[src/rtl/rotor3_fwd_stage.sv]
// Rotor-3 forward path: owns the position register, handles step/load/turnover,
// and substitutes one letter per cycle through a registered stage.
// Optional ROTOR3_ERR_FLAG_EN adds a sticky error flag and drops invalid letters.
module rotor3_fwd_stage #(
  parameter int unsigned NOTCH_POS = 21,
  parameter int unsigned RESET_POS = 0
) (
  input  logic       clk,
  input  logic       rst,
  input  logic       step,
  input  logic       load_en,
  input  logic [4:0] load_pos,
  input  logic       in_valid,
  input  logic [4:0] in_letter,
  output logic       out_valid,
  output logic [4:0] out_letter,
  output logic [4:0] position,
`ifdef ROTOR3_ERR_FLAG_EN
  output logic       err_sticky,
`endif
  output logic       carry_out
);

  localparam logic [4:0] NOTCH = 5'(NOTCH_POS);
  localparam logic [4:0] RPOS  = 5'(RESET_POS);

  function automatic logic [4:0] fwd_wire(input logic [4:0] l);
    logic [4:0] w;
    case (l)
      5'd1:  w = 5'd14;  5'd2:  w = 5'd8;   5'd3:  w = 5'd24;  5'd4:  w = 5'd13;
      5'd5:  w = 5'd16;  5'd6:  w = 5'd18;  5'd7:  w = 5'd20;  5'd8:  w = 5'd6;
      5'd9:  w = 5'd19;  5'd10: w = 5'd22;  5'd11: w = 5'd25;  5'd12: w = 5'd1;
      5'd13: w = 5'd10;  5'd14: w = 5'd17;  5'd15: w = 5'd2;   5'd16: w = 5'd23;
      5'd17: w = 5'd5;   5'd18: w = 5'd3;   5'd19: w = 5'd4;   5'd20: w = 5'd9;
      5'd21: w = 5'd26;  5'd22: w = 5'd12;  5'd23: w = 5'd11;  5'd24: w = 5'd7;
      5'd25: w = 5'd21;  5'd26: w = 5'd15;
      default: w = 5'd0;
    endcase
    return w;
  endfunction

  logic [4:0] pos_q, pos_d;
  logic       carry_q, carry_d;
  logic       vld_q, vld_d;
  logic [4:0] let_q, let_d;
  logic       letter_ok;
  logic [5:0] t_sum;
  logic [4:0] t_res;

  assign letter_ok = (in_letter >= 5'd1) && (in_letter <= 5'd26);

  always_comb begin
    pos_d   = pos_q;
    carry_d = 1'b0;
    if (load_en) begin
      if (load_pos <= 5'd25) pos_d = load_pos;
    end else if (step) begin
      pos_d   = (pos_q == 5'd25) ? 5'd0 : pos_q + 5'd1;
      carry_d = (pos_q == NOTCH);
    end
  end

  // Substitution uses the pre-edge position, so the same-edge step affects the next letter only.
  always_comb begin
    t_sum = {1'b0, fwd_wire(in_letter)} + {1'b0, pos_q};
    t_res = (t_sum > 6'd26) ? 5'(t_sum - 6'd26) : t_sum[4:0];
  end

  always_comb begin
    vld_d = in_valid;
    let_d = let_q;
`ifdef ROTOR3_ERR_FLAG_EN
    vld_d = in_valid && letter_ok;
    if (in_valid && letter_ok) let_d = t_res;
`else
    if (in_valid) let_d = letter_ok ? t_res : 5'd0;
`endif
  end

  always_ff @(posedge clk) begin
    if (rst) begin
      pos_q   <= RPOS;
      carry_q <= 1'b0;
      vld_q   <= 1'b0;
      let_q   <= 5'd0;
    end else begin
      pos_q   <= pos_d;
      carry_q <= carry_d;
      vld_q   <= vld_d;
      let_q   <= let_d;
    end
  end

`ifdef ROTOR3_ERR_FLAG_EN
  logic err_q, err_d;
  always_comb begin
    err_d = err_q | (in_valid && !letter_ok) | (load_en && (load_pos > 5'd25));
  end
  always_ff @(posedge clk) begin
    if (rst) err_q <= 1'b0;
    else     err_q <= err_d;
  end
  assign err_sticky = err_q;
`endif

  assign position   = pos_q;
  assign carry_out  = carry_q;
  assign out_valid  = vld_q;
  assign out_letter = let_q;

endmodule
[config.mk]
export PLATFORM = asap7
export DESIGN_NAME = rotor3_fwd_stage
export DESIGN_NICKNAME = d
export VERILOG_FILES = /design/src/rtl/rotor3_fwd_stage.sv
export SDC_FILE = /design/constraint.sdc
export NUM_CORES = 1
export LEC_CHECK = 0
export BUFFER_PORTS_ARGS = -buffer_cell BUFx4_ASAP7_75t_R
export CELL_PAD_IN_SITES_DETAIL_PLACEMENT = 0
export CELL_PAD_IN_SITES_GLOBAL_PLACEMENT = 2
export CORE_MARGIN = 1
export CORE_UTILIZATION = 37
export CORNER = BC
export CTS_BUF_LIST = BUFx8_ASAP7_75t_R
export DETAILED_ROUTE_END_ITERATION = 8
export PLACE_DENSITY = 0.92
export SLEW_MARGIN = 20
export SYNTH_ARGS = -nofsm -noshare
export SYNTH_HDL_FRONTEND = slang
export SYNTH_SLANG_ARGS = --single-unit
[constraint.sdc]
# times in ps, capacitances in fF
create_clock -name clk -period 350 [get_ports clk]
set_input_delay 52.5 -clock clk [delete_from_list [all_inputs] [get_ports clk]]
set_output_delay 52.5 -clock clk [all_outputs]
set_load 5 [all_outputs]
Word level (Yosys, flattened, before mapping)
Memory sizes are Yosys's and may differ from the RTL's. Index checks and enable logic that the tools add are counted.

Equality and inequality tests: 3. Mux-type cells: 6. Reductions and logical operators: 4. Bitwise gates (word level): 1. $lt $le $gt $ge: 4. Add/sub/neg operators: 3.

Operator list (number): two-way mux 5 bit (6); equality test 5 bit, second input constant (2); less-or-equal comparator 5 bit, second input constant (2); adder 5 x 5 -> 6 bit (1); > comparator 6 x 5 -> 1 bit, second input constant (1); adder 5 x 1 -> 5 bit, second input constant (1); >= comparator 5 x 1 -> 1 bit, second input constant (1); subtractor 5 bit, second input constant (1); OR reduction 3 bit (1); inequality test 2 x 1 -> 1 bit, second input constant (1); AND reduction 2 bit (1); nonzero test 2 bit (1); logical AND 1 bit (1); NOT 1 bit (1).

Register bits after elaboration: 12. Logic and storage cells: 26. Memories: 1. Input bits: 15. Memory bits (read-only): 160. Output and inout bits: 12.

Memories: (name not given) (words 32, bits a word 5, rd ports 1, clocked after memory_dff 0, wr ports 0, line 29) `case (l)`.

Logic depth before layout (Yosys ltp)
Gate-level depths: netlist (run 1). An unclocked memory read counts as a cell.

Word-level depth: 5. Gate-level depth with buffers: 15. Mapped depth without buffers: 12.

Worst setup path before layout (run 1)
No wires, ideal clock.

Path type: in2reg. Start point: in in_letter[2]. End point: reg let_q[3] (netlist: out_letter[3]). Setup time: 8.8 ps. Data required time: 341.2 ps. Stages on the path: 14. Setup slack: 12.7 ps. Buffers on the path: 2. Data arrival time: 328.5 ps. Cells stage by stage: BUFx6f > NAND2x1 > OR3x1 > AND4x2 > AOI21x1 > FAx1 > OA22x2 > OAI21x1 > OA31x2 > AO221x1 > OA211x2 > BUFx6f > OA211x2 > OR3x2.

Cells in the longest elaborated chain, start to end: 5. Elaborated cells between the ends (all ways): 9. Classes of those cells: 2 x add/sub; 3 x order compare; 2 x mux; 1 x reduce/logical; 1 x memory.

Ends and longest elaborated chain: from (decl) (line 14) `input logic [4:0] in_letter,`; memory read (32 x 5 bit); adder 5 x 5 -> 6 bit (line 65) `t_sum = {1'b0, fwd_wire(in_letter)} + {1'b0, pos_q};`; subtractor 5 bit or > comparator 6 x 5 -> 1 bit (tied branches) (line 66) `t_res = (t_sum > 6'd26) ? 5'(t_sum - 6'd26) : t_sum[4:0];`; two-way mux 5 bit (line 66); two-way mux 5 bit (*) (line 76) `if (in_valid) let_d = letter_ok ? t_res : 5'd0;`; to (signal assigned) (line 90) `let_q <= let_d;`; to (decl) (line 45) `logic [4:0] let_q, let_d;`.

Mark *: on every way between the ends. The rest lies on a longest branch, timed or not. A chain may end at the register's enable or synchronous reset.

Worst setup path after layout (run 1)
Same ends and word-level chain as after synthesis.

==> results_dict.tcl, run 1 <==
set metrics [dict create \
    outcome "complete, no violations" \
    cts.hold.buffers_added 0 \
    clockBufferDepth 2 \
    final-max-slew-violation-count 0 \
    root_buffer "BUFx8" \
    vias 1946 \
    synth_most_common_cell "INVx1" \
    m3_usage_pct 12.0 \
    synth_common_cells "22 x INVx1, 15 x OR3x1, 12 x AO21x1, 12 x DFFHQNx1, 12 x OR2x2" \
    die_w_um 9.97 \
    layout-drive-gt1-share_pct 42.7 \
    p_leak_nw 18.3 \
    fin_skew_ps 1.15 \
    ys.flop_type "DFFHQNx1" \
    grt.m4_usage_pct 1.44 \
    io_buffers 26 \
    die_area_um2 99.5 \
    grt_pass1_vias 1826 \
    synth_area_um2 23.5 \
    grt_max_degree 14 \
    grt-ovfl-total 0 \
    crit_required_ps 379 \
    yosys.area_share.simple_pct 33.6 \
    rows 29 \
    cpPeakStageDelay_ps 33 \
    clock_latency_ps 33 \
    synth_xor_area_share_pct 3.47 \
    initialDrtViolationCount 58 \
    min_delay_path_depth 2 \
    setup_viol 0 \
    ios 27 \
    ys.warnings.count 1 \
    yosysTopAreaCellShare_pct 14.9 \
    start_kind "primary input" \
    final_nets 256 \
    viasPerCell 6.55 \
    total_power_mw 0.264 \
    synth.net_count 222 \
    slowest_stage "OA211x2" \
    top_usage_layer "M2" \
    max-vdd-ir-drop_mv 3.08 \
    path_max_fanout 10 \
    synth-seq-cells 12 \
    synth_top_area_cell "DFFHQNx1" \
    cts.sinks 12 \
    crit_type "in2reg" \
    synthArstFlopShare_pct 0 \
    die_y_um 9.97 \
    crit_path_cell_trace "BUFx4, BUFx3, NAND2x1, OAI21x1, NAND2x1, NAND2x1, FAx1, OA22x2, OAI21x1, OA31x2, AO221x1, OA211x2, OA211x2, OR3x2" \
    grt_util_all_layers_pct 5.93 \
    synth_comb_area_leader "compound AO/OA/AOI/OAI gates" \
    synth-compound-area-share_pct 35.5 \
    setup_tns_ps 0 \
    rsz0062_at_grt "no" \
    drv_cap 0 \
    postCtsSetupBuffers 0 \
    synth_area_per_cell_um2 0.114 \
    worst_slew_pin_slew_ps 71.5 \
    min_period_ps 312 \
    synthTopCellsByArea "DFFHQNx1 15%, OR3x1 5.6%, AO21x1 4.5%, AOI21x1 4.5%, OR2x2 4.5%" \
    gp_congestion 0.503 \
    core_um2 62.2 \
    ant_nets 0 \
    hold_path.class "in2reg" \
    post_cts_resized 0 \
    avgRoutedWirePerCell_um 1.57 \
    power.density_nw_per_um2 9300 \
    crit_top_cell "NAND2x1" \
    fmax_mhz 3200 \
    synth-adder-area-share_pct 0.867 \
    drt-total-wl_um 467 \
    drc 0 \
    slew_headroom_pct 77.6 \
    start_util_pct 37.9 \
    hold_viol 0 \
    m2_usage_pct 13.5 \
    clkTransAtPathRegs_ps 10 \
    fin_crit_sh_pct 89.2 \
    dr.pass1.iters 2 \
    cts_made_buffers 3 \
    cp-end-kind "flip-flop" \
    grt_pass1_wl_um 795 \
    ys_types 45 \
    synth_cells 206 \
    areaGrowthSynthToFinish_pct 20.7 \
    cts_tree "built" \
    cp.arrival_ps 341 \
    r2r_cells 9 \
    dp_hpwl_um 390 \
    antenna_cells 0 \
    seq_area_frac_synth_pct 14.9 \
    h-tree-depth 1 \
]
==> flip-flops by register name, summed over array words and instances, names as in the netlist <==
signal and flops:
out_letter 5, position 5, carry_out 1, out_valid 1
==> final timing paths <==
check | startpoint | endpoint | slack, ps
hold reg to reg | out_letter[2]$_SDFFE_PP0P_ | out_letter[2]$_SDFFE_PP0P_ | 44
hold / removal | rst | position[2]$_SDFFE_PP0P_ | 32
setup / recovery | in_letter[2] | out_letter[3]$_SDFFE_PP0P_ | 38
setup reg to reg | position[1]$_SDFFE_PP0P_ | out_letter[3]$_SDFFE_PP0P_ | 70
==> power breakdown <==
part	internal (mW)	switching, mW	leakage, nW
registers	0.0593	0.00470	1.94
logic	0.0633	0.0648	15.7
clock network	0.0515	0.0206	0.609
==> layout by cell type, fill, tap and decap left out, types with 2 or more instances in the layout <==
| cell | Yosys | routed |
|---|---|---|
| INVx2 | 2 | 2 |
| BUFx3 | 1 | 16 |
| DFFHQNx1 | 12 | 12 |
| NAND2x1 | 10 | 10 |
| AO221x1 | 4 | 4 |
| OR3x1 | 15 | 15 |
| OAI21x1 | 8 | 8 |
| OR4x1 | 6 | 6 |
| BUFx4 | 0 | 26 |
| AO31x2 | 2 | 2 |
| AOI21x1 | 9 | 9 |
| OA211x2 | 7 | 7 |
| AND3x1 | 10 | 10 |
| OR2x2 | 12 | 12 |
| NOR2x1 | 9 | 9 |
| BUFx8 | 0 | 4 |
| AO32x1 | 6 | 6 |
| AO211x2 | 3 | 3 |
| AO21x1 | 12 | 12 |
| OR3x2 | 2 | 2 |
| XNOR2x2 | 3 | 3 |
| OA31x2 | 2 | 2 |
| INVx1 | 22 | 22 |
| AND2x2 | 11 | 11 |
| OA21x2 | 5 | 5 |
| AND5x1 | 4 | 4 |
==> per-layer routing <==
metal / part of all wire [%] / wire length, µm
M6: 0 / 0
M4: 5.4 / 25
M3: 50 / 232
M2: 41 / 191
M7: 0 / 0
M5: 3.6 / 17
==> logic make-up (layout without fill, tap and decap cells) <==
logic type      Yosys count  after routing
fa+ha+maj                 1              1
buf+inv                  38             71
simple gates             85             85
compound gates           65             65
xor+xnor                  5              5
flops                    12             12
==> layout make-up <==
type                            count  area, µm²
Inverter                           25       1.17
Fill cell                         336       33.8
Multi-Input combinational cell    156       17.3
Tap cell                           58       1.69
Timing Repair Buffer               42       4.05
Clock buffer                        4      0.700
Sequential cell                    12       3.50
==> metrics by stage <==
step	hold slack, ps	util (%)	cell area (µm²)	setup WS, ps	cells
6_report	32.3	45.7	28.4	37.9	297
2_1_floorplan	47.2	-	23.5	12.7	206
5_1_grt	32.3	45.7	28.4	30.0	297
3_5_place_dp	43.9	44.6	27.7	1.05	293
3_3_place_gp	43.4	44.6	27.7	4.30	293
4_1_cts	31.9	45.7	28.4	38.9	297
==> critical path: cells and delay by family <==
family	cells	cell delay, ps
AO/OA/AOI/OAI	7	152
AND/OR/NAND/NOR	4	60
buffers and inverters	2	42
adder cells (fa/ha/maj)	1	32
Power figures use the tool's default switching activity.
==> run 2, diff against run 1 <==
Settings changed: BUFFER_PORTS_ARGS -buffer_cell BUFx4_ASAP7_75t_R to default, CORE_UTILIZATION 37 to 41, DONT_BUFFER_PORTS from default to 1, PLACE_DENSITY 0.92 to 0.93.
==> run 2 against run 1 <==
  * Worst hold slack got worse by 19 ps
  * Sequential cell count did not move
  * Sequential power rose by 2%
  * Die area fell by 7.8%
  * Global-route usage barely moved
  * Via count fell by 7.9%
  * Critical path depth fell by 2
  * Non-clock buffer count fell by 39
  * Critical path type unchanged
  * Largest cell class unchanged
  * Highest routed layer unchanged
==> results_dict.tcl, run 2 (synthesized netlist as in run 1, its figures left out) <==
set metrics [dict create \
    clock_latency_ps 32 \
    gp_congestion 0.510 \
    dp_hpwl_um 350 \
    final_nets 217 \
    grt_util_all_layers_pct 5.89 \
    setup_tns_ps 0 \
    cp.arrival_ps 325 \
    drt-total-wl_um 420 \
    path_max_fanout 12 \
    comb_power_share_pct 45.0 \
    cts_made_buffers 3 \
    intPower_mw 0.145 \
    initialDrtViolationCount 23 \
    grt_pass1_vias 1619 \
    setup_viol 0 \
    worst_slew_pin_slew_ps 72.3 \
    layout-drive-gt1-share_pct 31.2 \
    die_y_um 9.58 \
    power.density_nw_per_um2 9120 \
    seq_area_um2 3.50 \
    hold_path.class "in2reg" \
    clkTransAtPathRegs_ps 9 \
    crit_required_ps 378 \
    most-common-layout-cells "22 x INVx1, 15 x OR3x1, 12 x OR2x2, 12 x AO21x1, 12 x DFFHQNx1" \
    grt_pass1_wl_um 714 \
    fin_crit_sh_pct 84.7 \
    io_buffers 0 \
    switchingPower_mw 0.0770 \
    p_clk_share_pct 25.6 \
    die_w_um 9.58 \
    outcome "complete, no violations" \
    drc 0 \
    core_um2 54.7 \
    h-tree-depth 1 \
    clockBufferDepth 2 \
    fmax_mhz 3370 \
    cts.hold.buffers_added 0 \
    antenna_cells 0 \
    hold_viol 0 \
    min_period_ps 297 \
    vias 1793 \
    grt-ovfl-total 0 \
    ant_nets 0 \
    grt_max_degree 20 \
    start_kind "primary input" \
    p_seq_share_pct 29.4 \
    switching_share_pct 34.7 \
    fin_skew_ps 0.827 \
    p_leak_nw 15.1 \
    fillers 291 \
    max-vdd-ir-drop_mv 1.80 \
    ios 27 \
    root_buffer "BUFx8" \
    slew_headroom_pct 77.4 \
    postCtsSetupBuffers 0 \
    avgRoutedWirePerCell_um 1.66 \
    areaGrowthSynthToFinish_pct 3.35 \
    die_area_um2 91.7 \
    start_util_pct 43.0 \
    dr.pass1.iters 3 \
    rsz0062_at_grt "no" \
    layout_commonest_cell "INVx1" \
    drv_cap 0 \
    multi_input_area_um2 17.3 \
    final-max-slew-violation-count 0 \
    r2r_cells 9 \
    cts_tree "built" \
    rows 27 \
    min_delay_path_depth 1 \
    post_cts_resized 0 \
    cp-end-kind "flip-flop" \
    holdWs_ps 13.5 \
    cts.sinks 12 \
    crit_type "in2reg" \
    viasPerCell 7.09 \
]
## run 2: metal layers
layer | share of wire, % | track usage, % | vias to the layer above | wire [µm]
M7 | 0 | 0 | - | 0
M4 | 8.8 | 2.11 | 20 | 37
M5 | 5.2 | 1.92 | 0 | 22
M3 | 49 | 11.6 | 91 | 206
M2 | 36 | 12.9 | 953 | 153
M6 | 0 | 0 | 0 | 0
M1 | - | - | 729 | -
## run 2: final timing paths
kind                              startpoint                    endpoint  slack (ps)
setup / recovery                in_letter[0]  out_letter[3]$_SDFFE_PP0P_          53
hold / removal                           rst    position[2]$_SDFFE_PP0P_          14
setup reg to reg    position[1]$_SDFFE_PP0P_  out_letter[3]$_SDFFE_PP0P_          56
hold reg to reg   out_letter[4]$_SDFFE_PP0P_  out_letter[4]$_SDFFE_PP0P_          50
## run 2: cell type report
class	instances	area share (%)
multi-input cells	156	71.1
flip-flops and latches	12	14.4
well taps	54	6.47
inverters	25	4.80
clock buffers	3	2.16
repair buffers	3	1.08
## run 2: power by group through the flow
stage,Combinational [mW],Sequential (mW),Clock (mW)
after floorplan,0.107,0.0633,0
after global placement,0.100,0.0665,0
after detailed placement,0.100,0.0664,0
after CTS,0.100,0.0652,0.0572
after global routing,0.104,0.0656,0.0589
final,0.0998,0.0652,0.0568
## run 2: critical path, stage by stage
cell	delay, ps
OR2x2	19
OR3x1	14
AND4x2	31
AOI21x1	12
FAx1	31
OA22x2	27
OAI21x1	12
OA31x2	21
AO221x1	22
OA211x2	32
OA211x2	26
OR3x2	22
## run 2: metrics by stage
stage	instances	area, µm²	total power [mW]	util (%)	setup slack, ps
CTS	253	24.3	0.223	44.4	54.2
floorplan	206	23.5	0.170	-	12.7
detailed placement	250	23.8	0.167	43.5	17.0
global route	253	24.3	0.229	44.4	46.0
finish	253	24.3	0.222	44.4	53.5
global placement	250	23.8	0.167	43.5	19.6
==> run 3, diff against run 2 <==
Settings changed: CORE_UTILIZATION 41 to 37, PLACE_DENSITY 0.93 to 0.89.
Clock period 350 ps to 270 ps, I/O delays scaled along.
==> run 3 against run 2 <==
  * Non-clock buffer count increased by 35
  * Critical path depth unchanged
  * Combinational power increased by 60%
  * Via count increased by 7.4%
  * Clock power increased by 62%
  * Design area increased by 14%
  * Largest cell class unchanged
==> results_dict.tcl, run 3 (synthesized netlist as in run 1, its figures left out) <==
set metrics [dict create \
    comb_power_share_pct 48.0 \
    fin_skew_ps 0.857 \
    m4_length_um 30 \
    m3WireLength_um 232 \
    crit_start "in_letter[2]" \
    p_leak_nw 18.4 \
    die_area_um2 99.5 \
    layoutNonFillerInstCount 293 \
    core_um2 62.2 \
    rr_endpoint "out_letter[3]$_SDFFE_PP0P_" \
    final_util_pct 44.6 \
    setup_viol 0 \
    dp_cells 288 \
    clock_latency_ps 32 \
    start_kind "primary input" \
    rows 29 \
    io_buffers 0 \
    hold_path.class "in2reg" \
    slowest_stage "OA211x2" \
    initialDrtViolationCount 41 \
    dp_hpwl_um 386 \
    dr.pass1.iters 2 \
    r2r_start "position[1]$_SDFFE_PP0P_" \
    ant_nets 0 \
    most-common-layout-cells "38 x BUFx3, 22 x INVx1, 15 x OR3x1" \
    crit_path_end "out_letter[3]$_SDFFE_PP0P_" \
    crit_path_cell_trace "OR2x2, OR2x2, AND4x2, AOI21x1, FAx1, OA22x2, OAI21x1, OA31x2, AO221x1, OA211x2, OA211x2, OR3x2" \
    intPower_mw 0.226 \
    fmax_mhz 3810 \
    grt_pass1_vias 1760 \
    max-vdd-ir-drop_mv 2.98 \
    h-tree-depth 1 \
    cpPeakStageDelay_ps 31 \
    p_clk_share_pct 27.6 \
    drt-m2-wl_um 169 \
    cp-end-kind "flip-flop" \
    switchingPower_mw 0.107 \
    root_buffer "BUFx8" \
    drt-total-wl_um 454 \
    pre_cts_ws_ps -35.6 \
    gp_congestion 0.526 \
    clkTransAtPathRegs_ps 9 \
    path_max_fanout 17 \
    fillers 339 \
    die_y_um 9.97 \
    hold_viol 0 \
    switching_share_pct 32.2 \
    min_delay_path_depth 1 \
    grt-ovfl-total 0 \
    die_w_um 9.97 \
    fin_crit_sh_pct 97.3 \
    p_seq_share_pct 24.4 \
    drv_cap 0 \
    final-max-slew-violation-count 0 \
    grt_util_all_layers_pct 5.61 \
    cts_tree "built" \
    outcome "complete, no violations" \
    worst_slew_pin_slew_ps 46.5 \
    viasPerCell 6.57 \
    cts.sinks 12 \
    start_util_pct 37.9 \
    r2r_cells 9 \
    vias 1926 \
    areaGrowthSynthToFinish_pct 17.8 \
    slew_headroom_pct 85.5 \
    grt_pass1_wl_um 748 \
    ios 27 \
    grt_max_degree 20 \
    final_nets 252 \
    power.density_nw_per_um2 12000 \
    min_period_ps 263 \
    regToRegSetupSlack_ps 19 \
    postLayoutSetupSlackWorst_ps 7.34 \
    cts_made_buffers 3 \
    rsz0062_at_grt "no" \
    avgRoutedWirePerCell_um 1.55 \
    antenna_cells 0 \
    cp.arrival_ps 291 \
    layout_commonest_cell "BUFx3" \
    clockBufferDepth 2 \
    crit_required_ps 299 \
    crit_type "in2reg" \
    layout-drive-gt1-share_pct 42.1 \
    drc 0 \
]
-- run 3: worst min-delay path by stage --
stage,from,end,slack (ps)
floorplan,rst,position[2]$_SDFFE_PP0P_,35
CTS,rst,position[2]$_SDFFE_PP0P_,1
finish,rst,position[2]$_SDFFE_PP0P_,2
global route,rst,position[2]$_SDFFE_PP0P_,2
global placement,rst,position[2]$_SDFFE_PP0P_,36
detailed placement,rst,position[2]$_SDFFE_PP0P_,36
-- run 3: worst max-delay path: cells and delay by family --
kind / cells / cell delay, ps
compound gates: 7 / 146
simple gates: 4 / 74
fa+ha+maj: 1 / 28
-- run 3: routing by layer --
layer	track usage [%]	part of all wire (%)
M7	0	0
M6	0	0
M4	1.56	6.6
M2	11.7	37
M3	12.1	51
M5	1.59	4.8
-- run 3: cell type report --
type / count / area, µm² / area share (%)
clock buffer: 4 / 0.700 / 2.52
inverter: 25 / 1.17 / 4.21
multi-input combinational: 156 / 17.4 / 62.6
sequential: 12 / 3.50 / 12.6
tap: 58 / 1.69 / 6.10
timing repair buffer: 38 / 3.32 / 12.0
-- run 3: per-stage QoR --
| stage | area [µm²] | hold WS [ps] | setup TNS, ps | power (mW) |
|---|---|---|---|---|
| floorplan | 23.7 | 35.2 | -203 | 0.221 |
| global placement | 26.9 | 36.0 | -118 | 0.243 |
| detailed placement | 26.9 | 36.1 | -128 | 0.243 |
| CTS | 27.6 | 1.40 | 0 | 0.334 |
| global route | 27.7 | 1.88 | 0 | 0.343 |
| finish | 27.7 | 1.67 | 0 | 0.334 |
-- run 3: timing repair --
action,4_1_cts,5_1_grt
hold buffers,0,0
setup endpoints to repair,0,4
resized for setup,0,0
setup buffers,0,1
-- run 3: power groups by stage --
stage / combinational (mW) / sequential, mW / clock (mW)
floorplan: 0.139 / 0.0820 / 0
global placement: 0.160 / 0.0831 / 0
detailed placement: 0.160 / 0.0831 / 0
CTS: 0.160 / 0.0815 / 0.0925
global route: 0.167 / 0.0818 / 0.0943
finish: 0.160 / 0.0814 / 0.0922
